<file path="src/rtl/svo_tmds_dec_pkg.sv">
// rtl/svo_tmds_dec_pkg.sv - shared TMDS control-token constants
//
// Purpose: the four TMDS control-period code words. The transmit encoder
// imports the same package, so both ends of the link use one definition.
// Ports: none (package).

package svo_tmds_dec_pkg;

  // Control tokens as din[9:0], din[0] first on the wire.
  localparam logic [9:0] TMDS_CTRL_00 = 10'b1101010100;
  localparam logic [9:0] TMDS_CTRL_01 = 10'b0010101011;
  localparam logic [9:0] TMDS_CTRL_10 = 10'b0101010100;
  localparam logic [9:0] TMDS_CTRL_11 = 10'b1010101011;

endpackage

</file>
<file path="src/rtl/svo_tmds_dec_word.sv">
// rtl/svo_tmds_dec_word.sv - combinational TMDS word classifier and data decoder
//
// Purpose: classify one 10-bit TMDS word as a control token or data, and
// produce the token's control value and the word's decoded data byte.
// Ports:
//   din      in  10  TMDS word, din[0] first on the wire
//   is_token out 1   din is one of the four control tokens
//   ctrl     out 2   control value of the token (00 when not a token)
//   q        out 8   data byte decoded from din (meaningful for data words)

module svo_tmds_dec_word
  import svo_tmds_dec_pkg::*;
(
  input  logic [9:0] din,
  output logic       is_token,
  output logic [1:0] ctrl,
  output logic [7:0] q
);

  logic [7:0] d;
  logic [6:0] x;

  always_comb begin
    is_token = 1'b1;
    ctrl     = 2'b00;
    case (din)
      TMDS_CTRL_00: ctrl = 2'b00;
      TMDS_CTRL_01: ctrl = 2'b01;
      TMDS_CTRL_10: ctrl = 2'b10;
      TMDS_CTRL_11: ctrl = 2'b11;
      default:      is_token = 1'b0;
    endcase
  end

  // din[9] flags a DC-balance inversion; din[8] picks XOR vs XNOR chaining.
  always_comb begin
    d = din[9] ? ~din[7:0] : din[7:0];
    x = d[7:1] ^ d[6:0];
    q = {(din[8] ? x : ~x), d[0]};
  end

endmodule

</file>
<file path="src/rtl/svo_tmds_dec.sv">
// rtl/svo_tmds_dec.sv - TMDS channel decoder with bitslip-based word alignment
//
// Purpose: searches for word alignment by pulsing the deserializer bitslip
// until one control token repeats CTRL_RUN times, then decodes each word into
// de / ctrl / dout. Lock is dropped after LOSS_CYCLES words without a token.
// Optional feature macro: SVO_TMDS_DEC_STATS_EN adds lock_loss_cnt.
// Ports:
//   clk           in  1   pixel clock
//   resetn        in  1   asynchronous active-low reset
//   din           in  10  deserialized word, din[0] first on the wire
//   de            out 1   dout holds pixel data
//   ctrl          out 2   decoded control token (when de=0 and aligned=1)
//   dout          out 8   decoded data byte
//   aligned       out 1   word alignment achieved
//   bitslip       out 1   one-cycle pulse to the deserializer CALIB input
//   lock_loss_cnt out 8   saturating count of lock losses (STATS_EN only)

module svo_tmds_dec
  import svo_tmds_dec_pkg::*;
#(
  parameter int CTRL_RUN      = 16,
  parameter int SEARCH_CYCLES = 2048,
  parameter int SLIP_WAIT     = 16,
  parameter int LOSS_CYCLES   = 4096
) (
  input  logic       clk,
  input  logic       resetn,
  input  logic [9:0] din,
  output logic       de,
  output logic [1:0] ctrl,
  output logic [7:0] dout,
  output logic       aligned,
  output logic       bitslip
`ifdef SVO_TMDS_DEC_STATS_EN
  ,
  output logic [7:0] lock_loss_cnt
`endif
);

  // run_cnt must hold CTRL_RUN itself; the shared timer only counts to N-1.
  localparam int RUN_W    = $clog2(CTRL_RUN + 1);
  localparam int TMR_SPAN = (LOSS_CYCLES >= SEARCH_CYCLES)
                          ? ((LOSS_CYCLES >= SLIP_WAIT) ? LOSS_CYCLES : SLIP_WAIT)
                          : ((SEARCH_CYCLES >= SLIP_WAIT) ? SEARCH_CYCLES : SLIP_WAIT);
  localparam int TMR_W    = $clog2(TMR_SPAN);

  typedef enum logic [1:0] {
    SEARCH,
    SLIP,
    WAIT,
    LOCKED
  } state_t;

  state_t           state, state_nxt;
  logic [RUN_W-1:0] run_cnt, run_nxt;
  logic [TMR_W-1:0] tmr, tmr_nxt;
  logic [9:0]       prev_word;

  logic             w_tok;
  logic [1:0]       w_ctrl;
  logic [7:0]       w_q;
  logic             decode_en;

  svo_tmds_dec_word u_word (
    .din      (din),
    .is_token (w_tok),
    .ctrl     (w_ctrl),
    .q        (w_q)
  );

  always_ff @(posedge clk or negedge resetn) begin
    if (!resetn) begin
      state     <= SEARCH;
      run_cnt   <= '0;
      tmr       <= '0;
      prev_word <= '0;
    end else begin
      state     <= state_nxt;
      run_cnt   <= run_nxt;
      tmr       <= tmr_nxt;
      prev_word <= din;
    end
  end

  // One timer serves all states: search dwell, post-slip settle, loss watch.
  always_comb begin
    state_nxt = state;
    run_nxt   = run_cnt;
    tmr_nxt   = tmr;
    case (state)
      SEARCH: begin
        if (!w_tok)
          run_nxt = '0;
        else if (din != prev_word)
          run_nxt = RUN_W'(1);
        else if (run_cnt != RUN_W'(CTRL_RUN))
          run_nxt = run_cnt + RUN_W'(1);

        // Lock wins over the dwell timer expiring in the same cycle.
        if (run_nxt == RUN_W'(CTRL_RUN)) begin
          state_nxt = LOCKED;
          run_nxt   = '0;
          tmr_nxt   = '0;
        end else if (tmr == TMR_W'(SEARCH_CYCLES - 1)) begin
          state_nxt = SLIP;
          tmr_nxt   = '0;
        end else begin
          tmr_nxt = tmr + TMR_W'(1);
        end
      end
      SLIP: begin
        state_nxt = WAIT;
        run_nxt   = '0;
        tmr_nxt   = '0;
      end
      WAIT: begin
        run_nxt = '0;
        if (tmr == TMR_W'(SLIP_WAIT - 1)) begin
          state_nxt = SEARCH;
          tmr_nxt   = '0;
        end else begin
          tmr_nxt = tmr + TMR_W'(1);
        end
      end
      LOCKED: begin
        run_nxt = '0;
        if (w_tok) begin
          tmr_nxt = '0;
        end else if (tmr == TMR_W'(LOSS_CYCLES - 1)) begin
          state_nxt = SEARCH;
          tmr_nxt   = '0;
        end else begin
          tmr_nxt = tmr + TMR_W'(1);
        end
      end
      default: begin
        state_nxt = SEARCH;
        run_nxt   = '0;
        tmr_nxt   = '0;
      end
    endcase
  end

  // Outputs follow the next state so the locking token is itself decoded and
  // the word that expires the loss timer is already forced to idle.
  assign decode_en = (state_nxt == LOCKED);

  always_ff @(posedge clk or negedge resetn) begin
    if (!resetn) begin
      de      <= 1'b0;
      ctrl    <= 2'b00;
      dout    <= 8'h00;
      aligned <= 1'b0;
      bitslip <= 1'b0;
    end else begin
      aligned <= decode_en;
      bitslip <= (state_nxt == SLIP);
      de      <= decode_en && !w_tok;
      ctrl    <= (decode_en && w_tok) ? w_ctrl : 2'b00;
      dout    <= (decode_en && !w_tok) ? w_q : 8'h00;
    end
  end

`ifdef SVO_TMDS_DEC_STATS_EN
  logic lock_loss;

  assign lock_loss = (state == LOCKED) && (state_nxt == SEARCH);

  always_ff @(posedge clk or negedge resetn) begin
    if (!resetn)
      lock_loss_cnt <= 8'h00;
    else if (lock_loss && lock_loss_cnt != 8'hFF)
      lock_loss_cnt <= lock_loss_cnt + 8'd1;
  end
`endif

endmodule

</file>
<file path="config.mk">
export PLATFORM = ihp-sg13g2
export DESIGN_NAME = svo_tmds_dec
export DESIGN_NICKNAME = d
export VERILOG_FILES = /design/src/rtl/svo_tmds_dec_pkg.sv /design/src/rtl/svo_tmds_dec_word.sv /design/src/rtl/svo_tmds_dec.sv
export SDC_FILE = /design/constraint.sdc
export NUM_CORES = 1
export LEC_CHECK = 0
export ABC_AREA = 1
export BUFFER_PORTS_ARGS = -buffer_cell sg13g2_buf_4
export CORE_MARGIN = 20
export CORE_UTILIZATION = 61
export CTS_CLUSTER_DIAMETER = 30
export DETAILED_ROUTE_END_ITERATION = 6
export PLACE_DENSITY = 0.86
export SETUP_SLACK_MARGIN = 0.3
export SLEW_MARGIN = 10
export SYNTH_ARGS = -nofsm -noshare
export SYNTH_HDL_FRONTEND = slang
export SYNTH_SLANG_ARGS = --single-unit
</file>
<file path="constraint.sdc">
create_clock -name clk -period 2.95 [get_ports clk]
set_clock_uncertainty 0.05 [all_clocks]
set_input_delay 0.1475 -clock clk [delete_from_list [all_inputs] [get_ports clk]]
set_output_delay 0.1475 -clock clk [all_outputs]
set_load 0.05 [all_outputs]
</file>
==> results of run 1 <==
-- layer usage --
metal | GRT usage, % | routed length (um)
Metal5 | 0 | 0
Metal4 | 0 | 44
Metal3 | 9.57 | 2410
Metal2 | 14.5 | 2840
-- sequential cells by signal, summed over array words and instances (netlist names) --
register and cells:
dout 8, de 1, run_cnt 5, state 2, prev_word 10, aligned 1, ctrl 2, bitslip 1
tmr 12
-- worst max-delay path by stage --
stage            from       to  slack, ns
2_1_floorplan  tmr[0]  dout[0]       1.57
3_3_place_gp   din[2]  dout[2]       1.25
3_5_place_dp   tmr[0]  dout[2]       1.21
4_1_cts        din[2]  dout[1]       1.08
5_1_grt        din[2]  dout[1]       0.94
6_report       din[7]  dout[1]       1.04
-- worst max-delay path, stage by stage --
cell and delay, ns:
dlygate4sd3_1 0.36, buf_4 0.11, inv_1 0.03, nor2_1 0.08, inv_1 0.06, nor4_2 0.19, nor2_2 0.13, nor3_1 0.15
nand2_1 0.12, nand2_2 0.07, nand2b_1 0.07, nand2_2 0.05, nand3_1 0.12, buf_1 0.21, nor2b_2 0.07
-- logic make-up after synthesis --
| kind of cell | after synthesis | share of synthesized area, % |
|---|---|---|
| buffers and inverters | 30 | 4.94 |
| XOR/XNOR | 21 | 8.48 |
| AO/OA/AOI/OAI | 5 | 1.26 |
| AND/OR/NAND/NOR | 111 | 28.1 |
| flip-flops | 42 | 57.2 |
-- cell usage after synthesis --
cell type / instances
nand4_1: 3
nor2_1: 34
nor3_2: 2
and2_1: 3
nand2b_2: 1
nand3_1: 4
nand2b_1: 2
nor2_2: 1
xor2_1: 5
nor3_1: 15
o21ai_1: 2
nor4_2: 1
nor2b_1: 8
inv_2: 1
buf_2: 1
inv_1: 27
nand3b_1: 2
nand2_2: 7
nor4_1: 2
xnor2_1: 16
buf_4: 1
dfrbpq_1: 42
nor2b_2: 9
nand2_1: 17
a21oi_1: 3
-- per-stage QoR --
step	setup WS (ns)	std cells
finish	1.04	263
global route	0.942	263
CTS	1.08	263
detailed placement	1.21	238
global placement	1.25	238
floorplan	1.57	209
-- where the power goes --
group          internal, mW  switching, mW  total, mW
Clock                 0.118          0.130      0.249
Combinational        0.0841         0.0959      0.180
Sequential            0.844         0.0252      0.869
Total                  1.05          0.251       1.30
-- final cells by class --
cell class / count / area share [%]
clock buffers: 9 / 3.04
clock inverters: 6 / 0.760
inverters: 28 / 3.59
multi-input cells: 137 / 31.7
flip-flops and latches: 42 / 47.9
repair buffers: 41 / 13.1
-- what timing repair did --
item / 4_1_cts / 5_1_grt
hold buffers: 10 / 0
setup buffers: 0 / 0
endpoints found under the hold margin: 10 / 0
==> impl_results.md, run 1 <==
* Status: complete, no violations
* VDD IR max at 3.13 mV
* Routed vias/inst at 5.37
* Clk slew on worst S/H paths at 0.05 ns
* Peak Freq at 0.525 GHz
* Final antenna-violating net count at 0
* Final worst-path cycle share at 64.6%
* Reg2reg start: tmr[0]
* Taps Inserted at 0
* Worst endpoint required time at 3.00 ns
* Syn Nets at 221
* Total power draw at 1.30 mW
* Reg-to-reg critical path endpoint: dout[1]
* CTS tree: built
* Synthesized flop and latch total at 42
* Hold slack at 0.0901 ns
* CTS max path bufs at 2
* DR DRC count at 0
* CTS Root Cell: buf_4
* Most frequent cells in the layout: dfrbpq_1, nor2_1, inv_1, buf_4, nand2_1
* Max-slew violations at 0
* Resized Gates After CTS at 0
* GR Overflow Total at 0
* Global Route Usage Sum at 5.87%
* CP endpoint kind: flop
* RSZ-0062 raised after global routing: no
* WS Path Type: input pin to flop
* Post-synth top area cell: dfrbpq_1
* Largest net degree at the start of global routing at 9
* HP Class: input pin to asynchronous set/reset pin
* Worst skew pair latency at 0.23 ns
* Share of layout cells above drive strength 1 at 20.9%
* Crit start category: input pin
* Total CTS buffers at 9
* CP arrival at 1.95 ns
* Initial antenna violation count at 0
* CP max FO at 8
* Core area at 0.00548 mm^2
* Final wirelength at 5.30 mm
* Placed cell area at 0.00397 mm^2
* Die Height at 117 um
* Vias in the first global route at 1,487
* Final net count at 271
* Leakage power at 105 nW
* Synth warnings at 1
* Die ar. at 0.0136 mm^2
* Mapped Cells at 209
* Drt first-iter violations at 57
* Initial Util at 65.6%
* Relative slew slack at 90.6%
* R2R cell count at 11
* Max-Cap Viols at 0
* Pwr/cell area at 302 mW/mm^2
* First-pass GRT wire length at 8.83 mm
* Post-synthesis cell type count at 25
* Synth-to-Final Area Change at 19.5%
* Final Setup Violations at 0
* Die W at 117 um
* Footprint of the multi-input gates at 0.00136 mm^2
* Top Ports at 25
* # clock sinks at 42
* Pins over their fanout limit at 0
* RePlAce Congestion at 0.504
* Router iterations before antenna repair at 4
* Tmin final at 1.91 ns
* CTS H-tree depth at 3
* Actual slew at the worst max-slew pin at 0.234 ns
* Synth area leaders: dfrbpq_1, nor2_1, xnor2_1
* Final Util at 78.4%
* Detailed Place HPWL at 3.86 mm
* FF-to-FF setup slack at 1.18 ns
* Setup_tns at 0 ns
* Synth Cell Area at 0.00360 mm^2
* Number of port buffers at 24
* Fillers at 220
* Final Hold Fails at 0
* Routed len/inst at 20.1 um
* Core Rows at 19
* Post-synth top area share at 57.2%
* FF/Latch Area at 0.00206 mm^2
* Routed via count at 1,413
* Most common cell after layout, fill and taps aside: dfrbpq_1
* Ant. Diodes at 0
* Register area share after synthesis at 57.2%
* Average cell area after synthesis at 17.2 um^2
* Fin area at 0.00430 mm^2
Note: power is estimated with default switching activity, not from simulation.
==> run 2, diff against run 1 <==
- CORE_UTILIZATION: 61 -> 57
- PLACE_DENSITY: 0.86 -> 0.81
- clock period: 2.95 -> 2 ns (I/O delays scaled with it)
==> impl_results.md, run 2 (synthesis results as in run 1) <==
* Leakage power at 130 nW (+23%)
* Delay-heaviest family, CP: simple AND/OR/NAND/NOR gates
* Cell depth of the worst setup path at 14 (-1)
* First-pass GRT wire length at 9.25 mm (+4.7%)
* Final wirelength at 5.78 mm (+9.1%)
* CTS H-tree depth at 3 (unchanged)
* Fillers at 272 (+24%)
* Number of port buffers at 24 (unchanged)
* Clk slew on worst S/H paths at 0.05 ns (about the same)
* CP max FO at 8 (unchanged)
* CP endpoint kind: flop
* CP Cell Sequence: nand2_2 -> nor3_2 -> nand4_1 -> buf_2 -> nor3_2 -> buf_1 -> nand2_2 -> nor2b_2 -> nand2_2 -> nand2b_2 -> nand2_2 -> nand3_1 -> buf_8 -> nor2b_2
* VDD IR max at 4.00 mV (+28%)
* Actual slew at the worst max-slew pin at 0.225 ns (-0.00931 ns)
* Reg-to-reg critical path endpoint: dout[7]
* Share of layout cells above drive strength 1 at 21.7% (+0.78 points)
* Critical Path Start: tmr[0]
* Final worst-path cycle share at 82.0%
* Max-slew violations at 0 (unchanged)
* DR DRC count at 0 (unchanged)
* Synth-to-Final Area Change at 22.1%
* R2R cell count at 14 (+3)
* Core area at 0.00599 mm^2 (+9.2%)
* Routed via count at 1,461 (+3.4%)
* RSZ-0062 raised after global routing: yes
* PnR worst setup slack at 0.360 ns (-0.684 ns)
* Worst endpoint required time at 2.06 ns (-0.94 ns)
* Die ar. at 0.0143 mm^2 (+4.6%)
* Peak Freq at 0.610 GHz
* Tmin final at 1.64 ns
* Status: complete, no violations
* Final Setup Violations at 0 (unchanged)
* Relative slew slack at 91.0% (+0.37 points)
* Detailed Place HPWL at 4.09 mm (+6.1%)
* Router iterations before antenna repair at 4 (unchanged)
* Routed len/inst at 21.3 um (+5.5%)
* Ant. Diodes at 0 (unchanged)
* CTS tree: built
* WS Path Type: flop to flop
* Slowest cell on the critical path: dfrbpq_2
* Max FFs per register at 12 (unchanged)
* CTS Root Cell: buf_4
* Vias in the first global route at 1,502 (+1.0%)
* Initial Util at 60.1% (-5.5 points)
* Largest net degree at the start of global routing at 9 (unchanged)
* Core Rows at 20 (+1)
* Routed vias/inst at 5.37 (about the same)
* Global Route Usage Sum at 5.99% (+0.12 points)
* FF-to-FF setup slack at 0.36 ns (-0.82 ns)
* Crit path to: dout[7]
* Final antenna-violating net count at 0 (unchanged)
* Top Ports at 25 (unchanged)
* CP arrival at 1.70 ns (-0.25 ns)
* Initial antenna violation count at 0 (unchanged)
* Most frequent cells in the layout: dfrbpq_1, nor2_1, buf_4
* Largest Register: tmr
* CTS max path bufs at 2 (unchanged)
* Most common cell after layout, fill and taps aside: dfrbpq_1
* RePlAce Congestion at 0.490 (-2.8%)
* Pins over their fanout limit at 0 (unchanged)
* Total CTS buffers at 9 (unchanged)
* # clock sinks at 42 (unchanged)
* Final net count at 280 (+3.3%)
* CP peak stage delay at 0.20 ns (-0.16 ns)
* Worst Path Buf+Inv at 3 (-2)
* Pre-CTS WS at 0.295 ns (-0.913 ns)
* Setup_tns at 0 ns (unchanged)
* Drt first-iter violations at 64 (+12%)
* HP Class: input pin to asynchronous set/reset pin
* Max-Cap Viols at 0 (unchanged)
* GR Overflow Total at 0 (unchanged)
* Hold slack at 0.0199 ns (-0.0702 ns)
* Taps Inserted at 0 (unchanged)
* Crit start category: flop
* Worst skew pair latency at 0.23 ns (about the same)
* Die W at 119 um (+2.3%)
* Reg2reg start: tmr[0]
* Pwr/cell area at 437 mW/mm^2 (+45%)
* Final Hold Fails at 0 (unchanged)
* Largest registers: tmr x12, prev_word x10, dout x8
* Die Height at 119 um (+2.3%)
* Crit path top cell by count: nand2_2
==> run 2: cell count changes in the layout (fill, tap and decap cells not counted) <==
| cell | delta |
|---|---|
| buf_1 | +6 |
| dfrbpq_2 | +1 |
| dfrbpq_1 | -1 |
| buf_8 | +1 |
| buf_2 | +1 |
| buf_4 | +1 |
==> run 2: layout make-up <==
cell class / instances / area [um^2] / area share, %
Clock buffer: 9 / 131 / 2.98
Sequential cell: 42 / 2060 / 46.9
Clock inverter: 6 / 32.7 / 0.744
Multi-Input combinational cell: 137 / 1360 / 31.0
Inverter: 28 / 154 / 3.51
Timing Repair Buffer: 50 / 653 / 14.9
==> run 2: worst reg2reg max path, stage by stage, from the launching register on <==
cell and delay, ns:
dfrbpq_2 0.20, nand2_2 0.07, nor3_2 0.16, nand4_1 0.13, buf_2 0.11, nor3_2 0.12
buf_1 0.12, nand2_2 0.07, nor2b_2 0.09, nand2_2 0.06, nand2b_2 0.05, nand2_2 0.08
nand3_1 0.09, buf_8 0.10, nor2b_2 0.03
==> run 2: repair_timing <==
item,in CTS,in global routing
hold endpoints to repair,10,0
hold buffers,10,0
pin swaps,0,4
setup buffers,0,8
resized for setup,1,3
setup endpoints to repair,8,18
==> run 2: stage by stage <==
stage	cell area [um^2]	total power, mW	utilization (%)	cells
4_1_cts	4310	1.92	71.9	264
5_1_grt	4390	1.99	73.3	272
2_1_floorplan	3600	1.46	-	209
6_report	4390	1.92	73.3	272
3_5_place_dp	3980	1.55	66.5	239
3_3_place_gp	3980	1.54	66.5	239
==> run 2: power breakdown <==
group | internal, mW | switching [mW]
clock | 0.174 | 0.189
combinational | 0.128 | 0.144
sequential | 1.25 | 0.0372
==> run 2: routing by layer <==
layer / track usage (%) / routed length [um] / part of all wire [%] / vias up
Metal1: - / - / - / 809
Metal2: 15.3 / 3140 / 54 / 623
Metal3: 9.41 / 2490 / 43 / 29
Metal4: 0 / 155 / 2.7 / 0
Metal5: 0 / 0 / 0 / -
==> run 2: worst min path at each step <==
stage              endpoint  cells past startpoint  slack (ns)  startpoint
2_1_floorplan  prev_word[0]                      0        0.08      din[0]
3_3_place_gp   prev_word[6]                      1        0.16      din[6]
3_5_place_dp   prev_word[4]                      1        0.16      din[4]
4_1_cts                  de                      1        0.02      resetn
5_1_grt                  de                      1       0.006      resetn
6_report                 de                      1        0.02      resetn
==> run 3, diff against run 2 <==
- clock period: 2 -> 1.58 ns (I/O delays scaled with it)
==> impl_results.md, run 3 (synthesis results as in run 1) <==
* Crit path top cell by count: buf_1
* Sw frac at 21.4% (+2.1 points)
* Initial antenna violation count at 0 (unchanged)
* Setup_tns at -0.00907 ns (-0.00907 ns)
* Logic pwr share at 17.9% (+3.7 points)
* Metal3 Usage GRT at 9.13% (-0.28 points)
* Pint at 2.02 mW (+31%)
* CTS max path bufs at 2 (unchanged)
* Final Hold Fails at 0 (unchanged)
* Routed via count at 1,829 (+25%)
* Worst skew pair latency at 0.23 ns (about the same)
* Final antenna-violating net count at 0 (unchanged)
* Total CTS buffers at 9 (unchanged)
* Vias in the first global route at 1,703 (+13%)
* GRT Metal4 Usage at 0% (unchanged)
* Tmin final at 1.59 ns (-0.0514 ns)
* Pwr/cell area at 511 mW/mm^2 (+17%)
* Most frequent cells in the layout: buf_1, dfrbpq_1, buf_4
* DR DRC count at 0 (unchanged)
* Final net count at 331 (+18%)
* Pre-CTS WS at 0.0241 ns (-0.271 ns)
* Initial Util at 60.1% (unchanged)
* Crit start category: flop
* Router iterations before antenna repair at 4 (unchanged)
* Status: finished with violations
* CTS H-tree depth at 3 (unchanged)
* Peak Freq at 0.629 GHz (+3.2%)
* Routed len/inst at 24.0 um (+13%)
* Routed vias/inst at 5.66 (+5.4%)
* Ant. Diodes at 0 (unchanged)
* Leakage power at 106 nW (-18%)
* Fillers at 194 (-29%)
* Die W at 119 um (unchanged)
* CP endpoint kind: flop
* Max-slew violations at 0 (unchanged)
* Net switching power at 0.549 mW (+48%)
* First-pass GRT wire length at 10.6 mm (+15%)
* FF-to-FF setup slack at -0.009 ns (-0.37 ns)
* RePlAce Congestion at 0.485 (-0.92%)
* Busiest grt layer: Metal2
* Relative slew slack at 90.3% (-0.69 points)
* Largest registers: tmr x12, prev_word x10, dout x8
* Final wirelength at 7.74 mm (+34%)
* Max-Cap Viols at 0 (unchanged)
* Final worst-path cycle share at 101% (+19 points)
* Worst Path Buf+Inv at 10 (+7)
* Largest Register: tmr
* Violated checks: negative setup slack
* CTS Root Cell: buf_4
* Synth-to-Final Area Change at 40.0%
* Detailed Place HPWL at 4.12 mm (+0.65%)
* Reg power frac at 63.5% (-3.4 points)
* Layout Cells excl Fill at 323 (+19%)
* GR Overflow Total at 0 (unchanged)
* HP Class: input pin to flop
* Core area at 0.00599 mm^2 (unchanged)
* CP Cell Sequence: nand2_2 -> nor3_2 -> nand4_1 -> buf_1 -> buf_1 -> buf_1 -> buf_1 -> buf_1 -> buf_1 -> buf_1 -> buf_1 -> buf_2 -> inv_2 -> nor2_2 -> nor3_2
* CTS tree: built
* Most common cell after layout, fill and taps aside: buf_1
* Largest net degree at the start of global routing at 9 (unchanged)
* Delay-heaviest family, CP: buffers and inverters
* Placed cell area at 0.00403 mm^2 (+1.2%)
* Clk slew on worst S/H paths at 0.05 ns (about the same)
* Clock power share at 18.6% (-0.3 points)
* CP max FO at 2 (-6)
* Core Rows at 20 (unchanged)
* Slowest cell on the critical path: dfrbpq_2
* Max FFs per register at 12 (unchanged)
* Taps Inserted at 0 (unchanged)
* Fin area at 0.00503 mm^2 (+15%)
* RSZ-0062 raised after global routing: yes
* Actual slew at the worst max-slew pin at 0.242 ns (+0.0173 ns)
* Final Util at 84.1% (+11 points)
* Top Ports at 25 (unchanged)
* Pins over their fanout limit at 0 (unchanged)
* Die ar. at 0.0143 mm^2 (unchanged)
* GR Layer Usage Metal2 at 20.1% (+4.7 points)
* Worst endpoint required time at 1.62 ns (-0.44 ns)
* VDD IR max at 4.60 mV (+15%)
* WS Path Type: flop to flop
* Drt first-iter violations at 154 (+140%)
* Number of port buffers at 24 (unchanged)
* CP arrival at 1.63 ns (-0.07 ns)
* # clock sinks at 42 (unchanged)
* Die Height at 119 um (unchanged)
* Share of layout cells above drive strength 1 at 35.3% (+14 points)
* PnR worst setup slack at -0.00907 ns (-0.369 ns)
* Placed Cells at 244 (+2.1%)
* CP peak stage delay at 0.20 ns (about the same)
* Final Setup Violations at 1 (+1)
* Global Route Usage Sum at 6.93% (+0.94 points)
## run 3: path summary, 6_finish.rpt
check,startpoint,endpoint,cells after the start
max,tmr[1],tmr[7],15
min,din[9],dout[0],3
max reg2reg,tmr[1],tmr[7],15
max in group asynchronous,resetn,tmr[7],4
min reg2reg,tmr[8],tmr[8],2
min in group asynchronous,resetn,prev_word[5],2
## run 3: layer usage
metal | part of all wire, % | wire length [um]
Metal5 | 0 | 0
Metal2 | 58 | 4470
Metal3 | 37 | 2900
Metal4 | 4.7 | 364
## run 3: worst min-delay path, stage by stage
cell     delay [ns]
buf_4          0.07
xor2_1         0.06
nor2b_2        0.08
## run 3: what timing repair did
action                     4_1_cts  5_1_grt
hold buffers                    10        1
setup buffers                   37       16
hold endpoints to repair        10        4
gates resized for setup         26       36
setup endpoints to repair       27       29
pin swaps                       15       16
## run 3: per-stage QoR
stage	power, mW	hold slack, ns
after floorplan	1.85	0.0612
after global placement	1.96	0.135
after detailed placement	1.97	0.137
after CTS	2.46	0.00548
after global routing	2.66	0.0404
final	2.57	0.0418
## run 3: power by group through the flow
| stage | Combinational (mW) | Sequential (mW) | Clock, mW |
|---|---|---|---|
| 6_report | 0.460 | 1.63 | 0.478 |
| 2_1_floorplan | 0.173 | 1.68 | 0 |
| 3_3_place_gp | 0.318 | 1.64 | 0 |
| 5_1_grt | 0.496 | 1.64 | 0.521 |
| 4_1_cts | 0.363 | 1.63 | 0.471 |
| 3_5_place_dp | 0.329 | 1.64 | 0 |
## run 3: area by class of cell
| cell class | count | area [um^2] | area share [%] |
|---|---|---|---|
| inverter | 28 | 165 | 3.28 |
| clock inverter | 6 | 32.7 | 0.649 |
| timing repair buffer | 101 | 1130 | 22.5 |
| clock buffer | 9 | 131 | 2.59 |
| sequential | 42 | 2070 | 41.0 |
| multi-input combinational | 137 | 1510 | 29.9 |
